$ cat src/rtl/pmem_line_adapter.sv
// pmem_line_adapter
//
// Serves one 128-bit cache line request from the pmem_* interface as eight
// sequential 16-bit accesses to a word-wide synchronous SRAM. When the
// transfer completes it issues a single-cycle pmem_resp.
//
// Ports
//   clk            system clock, rising edge
//   reset_n        synchronous active-low reset
//   pmem_address   line byte address; bits [3:0] ignored
//   pmem_read      line read request (level, held until pmem_resp)
//   pmem_write     line write request (level, held until pmem_resp); wins over read
//   pmem_wdata     write line, word k = [16k+15:16k]
//   pmem_rdata     line buffer; read data valid in the pmem_resp cycle of a read
//   pmem_resp      one-cycle completion pulse
//   sram_addr      SRAM word address (0 when no strobe)
//   sram_re        SRAM read strobe; data returns on sram_rdata the next cycle
//   sram_we        SRAM write strobe
//   sram_wdata     SRAM write word (0 when sram_we is low)
//   sram_rdata     SRAM read word
module pmem_line_adapter (
  input  logic         clk,
  input  logic         reset_n,
  input  logic [15:0]  pmem_address,
  input  logic         pmem_read,
  input  logic         pmem_write,
  input  logic [127:0] pmem_wdata,
  output logic [127:0] pmem_rdata,
  output logic         pmem_resp,
  output logic [14:0]  sram_addr,
  output logic         sram_re,
  output logic         sram_we,
  output logic [15:0]  sram_wdata,
  input  logic [15:0]  sram_rdata
);

  typedef enum logic [1:0] {StIdle, StWrite, StRead, StResp} state_e;

  state_e        state_q, state_d;
  logic [11:0]   base_q, base_d;
  logic [127:0]  line_q, line_d;
  logic [3:0]    cnt_q, cnt_d;

  logic [2:0]    cap_word;
  logic [6:0]    wr_lsb;
  logic [6:0]    cap_lsb;
  logic          strobe;

  // Byte offset within the line has no meaning for a whole-line transfer.
  logic          unused_addr_lsbs;
  assign unused_addr_lsbs = ^pmem_address[3:0];

  // Read data lags the strobe by one cycle, so the word landing while cnt=k
  // belongs to slot k-1 (cnt=8 wraps the 3-bit slot to 7).
  assign cap_word = cnt_q[2:0] - 3'd1;
  assign wr_lsb   = {cnt_q[2:0], 4'b0000};
  assign cap_lsb  = {cap_word, 4'b0000};

  always_comb begin
    state_d = state_q;
    base_d  = base_q;
    line_d  = line_q;
    cnt_d   = cnt_q;
    case (state_q)
      StIdle: begin
        if (pmem_write) begin
          base_d  = pmem_address[15:4];
          line_d  = pmem_wdata;
          cnt_d   = 4'd0;
          state_d = StWrite;
        end else if (pmem_read) begin
          base_d  = pmem_address[15:4];
          cnt_d   = 4'd0;
          state_d = StRead;
        end
      end
      StWrite: begin
        cnt_d = cnt_q + 4'd1;
        if (cnt_q == 4'd7) begin
          state_d = StResp;
        end
      end
      StRead: begin
        if (cnt_q != 4'd0) begin
          line_d[cap_lsb +: 16] = sram_rdata;
        end
        cnt_d = cnt_q + 4'd1;
        if (cnt_q == 4'd8) begin
          state_d = StResp;
        end
      end
      StResp: begin
        state_d = StIdle;
      end
      default: begin
        state_d = StIdle;
      end
    endcase
  end

  // Moore outputs: everything decodes from registered state only.
  always_comb begin
    pmem_rdata = line_q;
    pmem_resp  = (state_q == StResp);
    sram_we    = (state_q == StWrite);
    sram_re    = (state_q == StRead) && !cnt_q[3];
    strobe     = sram_we || sram_re;
    sram_addr  = '0;
    sram_wdata = '0;
    if (strobe) begin
      sram_addr = {base_q, cnt_q[2:0]};
    end
    if (sram_we) begin
      sram_wdata = line_q[wr_lsb +: 16];
    end
  end

  always_ff @(posedge clk) begin
    if (!reset_n) begin
      state_q <= StIdle;
      base_q  <= '0;
      line_q  <= '0;
      cnt_q   <= '0;
    end else begin
      state_q <= state_d;
      base_q  <= base_d;
      line_q  <= line_d;
      cnt_q   <= cnt_d;
    end
  end

endmodule

$ cat config.mk
export PLATFORM = ihp-sg13g2
export DESIGN_NAME = pmem_line_adapter
export DESIGN_NICKNAME = d
export VERILOG_FILES = /design/src/rtl/pmem_line_adapter.sv
export SDC_FILE = /design/constraint.sdc
export NUM_CORES = 1
export LEC_CHECK = 0
export BUFFER_PORTS_ARGS = -buffer_cell sg13g2_buf_2
export CAP_MARGIN = 20
export CORE_MARGIN = 20
export CORE_UTILIZATION = 41
export CTS_CLUSTER_DIAMETER = 50
export DETAILED_ROUTE_END_ITERATION = 12
export PLACE_DENSITY = 0.74
export SYNTH_ARGS = -nofsm -noshare
export SYNTH_HDL_FRONTEND = slang
export SYNTH_SLANG_ARGS = --single-unit
$ cat constraint.sdc
create_clock -name clk -period 3.6 [get_ports clk]
set_clock_uncertainty 0.05 [all_clocks]
set_input_delay 0.36 -clock clk [delete_from_list [all_inputs] [get_ports clk]]
set_output_delay 0.36 -clock clk [all_outputs]
set_load 0.01 [all_outputs]
# --- Word-level counts from Yosys, hierarchy flattened ---
# Cells that the tools add are included.
word_totals:
  reg_bits: 146
  output_inout_bits: 162
  elab_cells: 49
classes:
  addsub: 3
  shift: 3
  mux: 16
  eq_ne: 10
  n_reduce_logical: 13
op_table:
  columns: ["cell", "n"]
  rows:
  - ["128-bit 2-to-1 mux", 2]
  - ["128-bit case mux with 2 select lines", 1]
  - ["128-bit bitwise mux", 1]
  - ["16-bit by 9-bit variable shift with 128-bit output (first input constant)", 1]
  - ["128-bit by 8-bit variable part select with 16-bit output", 1]
  - ["16-bit by 9-bit variable part select with 128-bit output", 1]
  - ["12-bit 2-to-1 mux", 2]
  - ["16-bit 2-to-1 mux", 1]
  - ["15-bit 2-to-1 mux", 1]
  - ["7-bit negation with 9-bit output", 1]
  - ["2-bit 2-to-1 mux", 4]
  - ["4-bit 2-to-1 mux", 2]
  - ["2-bit case mux with 4 select lines", 1]
  - ["4-bit case mux with 2 select lines", 1]
  - ["2-bit inequality test (second input constant)", 3]
  - ["3-bit AND reduction", 2]
  - ["2-bit nonzero test", 3]
  - ["4-bit by 1-bit adder with 4-bit output (second input constant)", 1]
  - ["2-bit == test (second input constant)", 2]
  - ["4-bit by 3-bit == test with 1-bit output (second input constant)", 1]
  - ["4-bit == test (second input constant)", 1]
  - ["2-bit AND reduction", 2]
  - ["4-bit nonzero test", 1]
  - ["3-bit inequality test (second input constant)", 1]
  - ["other kinds (8)", 8]

# --- Logic depth before layout (Yosys ltp) ---
# Gate-level depths: netlist of run 1.
logic_depth:
  depth_word: 6
  depth_mapped: 8
  depth_no_buf: 5

# --- Worst setup path before layout of run 1 ---
# No wires, ideal clock.
synth_path:
  path_type: "register to output"
  start: "register cnt_q[2]"
  end: "output port sram_wdata[12]"
  arrival_time_ps: 934
  path_buffers: 3
  path_stages_with_launch: 7
  slack_ps: 2256
  cell_sequence: "dfrbpq_1 > buf_4 > buf_2 > buf_2 > mux2_1 > o21ai_1 > a21oi_1"
synth_via:
  elab_chain_len: 2
synth_rtl:
  columns: ["item", "line", "rtl"]
  rows:
  - ["start, declared", "42", "logic [3:0] cnt_q, cnt_d;"]
  - ["start signal, assigned", "128", "cnt_q <= cnt_d;"]
  - ["128-bit by 8-bit variable part select with 16-bit output", "114", "sram_wdata = line_q[wr_lsb +: 16];"]
  - ["16-bit 2-to-1 mux", "113", "if (sram_we) begin"]
  - ["end, declared", "33", "output logic [15:0] sram_wdata,"]
# Every way passes these cells.

# --- Final worst setup path of run 1 ---
layout_path:
  start: "register cnt_q[1]"
  end: "output port sram_wdata[14]"
# The elaborated chain is that of the path after synthesis.

==> summary.txt, run 1 <==
Clocking
  – CTS Sinks: 146
  – CTS tree: done
  – TritonCTS Buffers: 49
  – Worst-path clk slew: 30 ps
  – Worst-Skew Late Latency: 370 ps
  – Cells resized by post-CTS repair: 0
  – Clock Tree Root: buf_8
  – Hold-fix buffers, CTS: 0
  – Longest Clk Path Bufs: 3
  – Post-CTS setup buffers: 0
  – Htree depth: 5

Setup path
  – Slowest stage delay, CP: 270 ps
  – Startpoint types: register
  – Required time of the critical path: 3190 ps
  – CP Capture Type: output pin
  – Crit-path slowest cell: mux4_1
  – Largest delay share family, worst path: buffers and inverters
  – Critical-path maximum fanout: 8
  – Worst path bufs/invs: 6
  – CP arrival: 2020 ps
  – CP Class: register to output pin
  – CP cell instances: buf_2, buf_2, buf_1, buf_1, buf_1, mux4_1, a22oi_1, a21oi_1, buf_2

Routing
  – WL per Instance: 36.4 um
  – Residual DRC count: 0
  – DRT iter0 DRCs: 799
  – Routed wire length: 55000 um
  – Drt via density: 6.43
  – Vias: 9719
  – Post-route ant nets: 0
  – 1st-pass router iterations: 4

Placement
  – HPWL after detailed placement: 45100 um
  – PortBufs: 321
  – Pre-CTS WS: 1570 ps
  – RD Place Congestion: 0.619

STA
  – Min Tclk post-route: 2430 ps
  – Setup TNS after final layout: 0 ps
  – Pins over their fanout limit: 1
  – Crit share post-route: 67.4%
  – RSZ-0062 raised after global routing: no
  – Final WS setup: 1170 ps
  – Count of final setup violators: 0
  – Hold Fails Final Rpt: 0
  – Max Fclk: 0.412 GHz
  – Relative slew margins: 81.4%
  – Final Slew Violations: 0
  – Least-Margin Pin Slew: 467 ps

Floorplanning
  – Die width: 238 um
  – Tapcells: 0
  – Die Ht: 238 um
  – Full die area: 0.0567 mm^2
  – Io pins: 326
  – Core area: 0.0381 mm^2
  – Initial core utilization: 42.2%
  – Site row count: 51

Yosys
  – Cell count after synthesis: 973
  – Syn_area_per_cell: 16.5 um^2
  – Top cell type's share of synthesized area: 44.5%
  – Cell Area, Synth: 0.0161 mm^2
  – Synth Register Bits: 146
  – Register area share after synthesis: 44.5%
  – Synth area leader: dfrbpq_1
  – Syn. warnings: 1
  – Netlist cell types: 34
  – Area contributors post-synth: dfrbpq_1 44%, a21oi_1 6.8%, a22oi_1 6.5%
  – Post-synth top flop: dfrbpq_1

Cells and area
  – Commonest non-fill, non-tap cell in the layout: buf_2
  – Fillers: 2184
  – Final nets: 1663
  – Multi-input logic area: 0.00725 mm^2
  – Area delta synth->final: 31.5%
  – Most frequent cells in the layout: 323 x buf_2, 146 x dfrbpq_1, 146 x tiehi
  – Share of layout cells above drive strength 1: 27.3%
  – Diode count: 0
  – FF+latch area: 0.00715 mm^2

Power
  – Leak: 1.18 uW
  – P per Cell Area: 234 mW/mm^2
  – Peak VDD IR: 4.57 mV
  – Total power: 4950 uW

Outcome
  – Status: finished, violations left
  – Failing checks: max-fanout violations

Global route
  – Global route total overflow: 0
  – Vias in the first global route: 9569
  – First-pass GRT wire length: 78000 um
  – GRT Resource Usage Total: 12.4%
  – Pin count of the biggest net entering global routing: 17
  – Initial antenna violation count: 0

Worst hold path
  – HP Class: input port to register

Flow run
  – Max Cap Viol: 0
-- synthesized netlist by cell type, types with 25 or more instances --
cell type and count:
o21ai_1 45, buf_1 44, nand3_1 91, a22oi_1 96, inv_1 25, a221oi_1 55, nor3_1 39, a21oi_1 121
dfrbpq_1 146, buf_2 56, and2_1 39, nand2b_1 38
-- worst paths after layout --
kind                                 from                            to  slack (ps)  cells past startpoint
min reg2reg  pmem_rdata[112]$_SDFFE_PN0P_  pmem_rdata[112]$_SDFFE_PN0P_         250                      2
max                 cnt_q[1]$_SDFFE_PN0P_                sram_wdata[14]        1170                      9
max reg2reg       state_q[0]$_SDFFE_PN0P_   pmem_rdata[15]$_SDFFE_PN0P_        1490                      9
min                       pmem_address[8]        base_q[4]$_SDFFE_PN0P_         120                      3
-- cells by family (layout without fill, tap and decap cells) --
kind of cell	count (synthesis)	count (layout)	share of synthesized area, %
AND/OR/NAND/NOR	287	287	16.8
buffers and inverters	160	553	10.4
AO/OA/AOI/OAI	347	347	23.4
flip-flops	146	146	44.5
other	1	146	0.0451
multiplexers	32	32	4.85
-- cell type report --
type,count,area share (%)
sequential,146,33.8
clock buffer,49,7.11
inverter,26,0.695
clock inverter,14,0.360
timing repair buffer,464,18.7
multi-input combinational,666,34.3
tie,146,5.01
-- worst min-delay path, delay by kind of cell --
kind | cells | cell delay, ps
buffers and inverters | 1 | 60
AND/OR/NAND/NOR | 1 | 30
AO/OA/AOI/OAI | 1 | 50
-- stage by stage --
stage          hold WS (ps)  cell area [um^2]  instances  utilization (%)
3_5_place_dp            242             19600       1448             51.3
3_3_place_gp            245             19600       1448             51.3
2_1_floorplan           234             17100       1118                -
4_1_cts                94.0             21100       1511             55.5
6_report                120             21100       1511             55.5
5_1_grt                 101             21100       1511             55.5
-- routing by layer --
layer | vias up | routed length (um) | GRT usage [%]
Metal1 | 4636 | - | -
Metal5 | - | 29 | 0
Metal3 | 519 | 25000 | 20.0
Metal4 | 4 | 4360 | 1.31
Metal2 | 4560 | 25600 | 29.5
-- flip-flops by register name (all words and copies together), names as in the netlist --
register and count:
base_q 12, state_q 2, cnt_q 4, pmem_rdata 128
-- where the power goes --
group / internal [uW] / switching, uW
sequential: 2340 / 72.5
combinational: 247 / 348
clock: 1330 / 613
total: 3920 / 1030
No activity file was read; power rests on OpenSTA's default activity.
==> run 2, diff against run 1 <==
==> constraint.sdc (replaced) <==
create_clock -name clk -period 2.24 [get_ports clk]
set_clock_uncertainty 0.05 [all_clocks]
set_input_delay 0.224 -clock clk [delete_from_list [all_inputs] [get_ports clk]]
set_output_delay 0.224 -clock clk [all_outputs]
set_load 0.01 [all_outputs]
==> run 2 against run 1 <==
  * The run still ends with max-fanout violations unresolved
  * Core utilization up 1.3 points
  * Critical path type unchanged
  * Flip-flop and latch count unchanged
  * Clock-buffer cell count unchanged
  * Clock power up 61%
  * Non-clock buffer count up 36
==> summary.txt, run 2 (synthesis results as in run 1) <==
Clocking
  – Clock Tree Root: buf_8
  – CTS tree: done
  – Longest Clk Path Bufs: 3 (unchanged)
  – Worst-path clk slew: 30 ps (about the same)
  – CTS Sinks: 146 (unchanged)
  – Htree depth: 5 (unchanged)
  – Worst-Skew Late Latency: 380 ps (about the same)
  – TritonCTS Buffers: 49 (unchanged)

Global route
  – Grt Metal4 use: 1.27% (-0.038 points)
  – GRT Resource Usage Total: 12.7% (+0.27 points)
  – Global-route Metal3 utilization: 20.5% (+0.48 points)
  – Global route total overflow: 0 (unchanged)
  – Metal2 Resource Use GR: 30.1% (+0.66 points)
  – Global route hottest layer: Metal2
  – First-pass GRT wire length: 80100 um (+2.7%)
  – Vias in the first global route: 9875 (+3.2%)
  – Initial antenna violation count: 0 (unchanged)
  – Pin count of the biggest net entering global routing: 17 (unchanged)

Cells and area
  – Commonest non-fill, non-tap cell in the layout: buf_2
  – Non-filler cells, final: 1547 (+2.4%)
  – Diode count: 0 (unchanged)
  – Largest register FFs: 128 (unchanged)
  – Final nets: 1699 (+2.2%)
  – Most frequent cells in the layout: 328 x buf_2, 148 x buf_1, 146 x dfrbpq_1, 146 x tiehi, 121 x a21oi_1
  – Share of layout cells above drive strength 1: 27.0% (-0.25 points)
  – Area delta synth->final: 34.5%

STA
  – Hold Fails Final Rpt: 0 (unchanged)
  – Min Tclk post-route: 2110 ps
  – Max Fclk: 0.475 GHz
  – Least-Margin Pin Slew: 486 ps (+19.1 ps)
  – Setup TNS after final layout: 0 ps (unchanged)
  – Pins over their fanout limit: 1 (unchanged)
  – Crit share post-route: 94.0%
  – Final Slew Violations: 0 (unchanged)
  – RSZ-0062 raised after global routing: no
  – Final WS setup: 134 ps (-1040 ps)
  – Count of final setup violators: 0 (unchanged)
  – Relative slew margins: 80.6% (-0.76 points)

Setup path
  – CP Capture Type: output pin
  – CP Class: register to output pin
  – Required time of the critical path: 1970 ps (-1220 ps)
  – CP arrival: 1830 ps (-190 ps)
  – Startpoint types: register
  – Critical-path maximum fanout: 8 (unchanged)

Floorplanning
  – Site row count: 51 (unchanged)
  – Tapcells: 0 (unchanged)
  – Initial core utilization: 42.2% (unchanged)
  – Core area: 0.0381 mm^2 (unchanged)
  – Io pins: 326 (unchanged)
  – Die width: 238 um (unchanged)
  – Die Ht: 238 um (unchanged)
  – Full die area: 0.0567 mm^2 (unchanged)

Power
  – Clk pwr share: 39.1% (about the same)
  – Peak VDD IR: 7.03 mV (+54%)
  – Leak: 1.16 uW (-1.7%)
  – P per Cell Area: 370 mW/mm^2 (+58%)
  – Part of the power in registers: 48.5% (-0.3 points)
  – P_sw: 1680 uW (+62%)
  – Sw Share: 20.9% (+0.067 points)
  – Combinational power share: 12.4% (+0.4 points)
  – Pint: 6320 uW (+61%)

Routing
  – DRT iter0 DRCs: 771 (-3.5%)
  – 1st-pass router iterations: 5 (+1)
  – Routed wire length: 56100 um (+2.0%)
  – WL per Instance: 36.3 um (-0.38%)
  – Post-route ant nets: 0 (unchanged)
  – Residual DRC count: 0 (unchanged)
  – Vias: 10000 (+2.9%)
  – Drt via density: 6.47 (+0.53%)

Outcome
  – Status: finished, violations left
  – Failing checks: max-fanout violations

Placement
  – Placed insts: 1460 (+0.83%)
  – PortBufs: 321 (unchanged)
  – HPWL after detailed placement: 45600 um (+1.2%)
  – RD Place Congestion: 0.622 (+0.49%)
  – Pre-CTS WS: 563 ps (-1000 ps)

Worst hold path
  – HP Class: input port to register

Flow run
  – Max Cap Viol: 0 (unchanged)
[run 2: changes by cell type in the layout (fill, tap and decap cells not counted), sizes merged]
cell         before  now
buf             513  526
dlygate4sd3       0   23
[run 2: final cells by class]
class | instances | area [um^2]
flip-flops and latches | 146 | 7150
clock inverters | 14 | 76.2
fillers | 2156 | 16500
inverters | 26 | 147
repair buffers | 500 | 4440
clock buffers | 49 | 1500
multi-input cells | 666 | 7250
tie cells | 146 | 1060
[run 2: routing by layer]
metal / vias up / routed length, um
Metal5: - / 84
Metal4: 9 / 4230
Metal3: 517 / 25600
Metal2: 4771 / 26200
Metal1: 4706 / -
[run 2: final timing paths]
kind,endpoint,slack [ps],depth (start not counted),startpoint
max,sram_wdata[8],130,7,cnt_q[2]$_SDFFE_PN0P_
min,pmem_rdata[104]$_SDFFE_PN0P_,20,3,pmem_wdata[104]
max reg2reg,pmem_rdata[92]$_SDFFE_PN0P_,500,6,state_q[1]$_SDFFE_PN0P_
min reg2reg,pmem_rdata[116]$_SDFFE_PN0P_,250,2,pmem_rdata[116]$_SDFFE_PN0P_
[run 2: timing repair]
action,in CTS,in global routing
hold buffers,15,8
endpoints found under the setup margin,0,1
hold endpoints to repair,15,8
setup buffers,0,1
gates resized for setup,0,1
[run 2: critical path, cell delays in order, from the launching register on]
cell	delay, ps
dfrbpq_1	280
buf_1	220
buf_1	210
and2_1	210
a22oi_1	110
or2_1	130
a21oi_1	150
buf_2	130
[run 2: stage by stage]
stage	power (uW)	instance area [um^2]	hold slack (ps)	utilization, %
global placement	4830	19700	243	51.6
finish	8000	21600	19.3	56.7
CTS	7980	21500	0.586	56.4
floorplan	4420	17100	234	-
detailed placement	4850	19700	240	51.6
global route	8220	21600	-2.41	56.7
[run 2: power groups by stage]
stage	sequential, uW	combinational, uW	clock, uW
6_report	3880	993	3130
5_1_grt	3890	1080	3250
4_1_cts	3880	968	3130
3_5_place_dp	3900	948	0
3_3_place_gp	3900	934	0
2_1_floorplan	3890	532	0
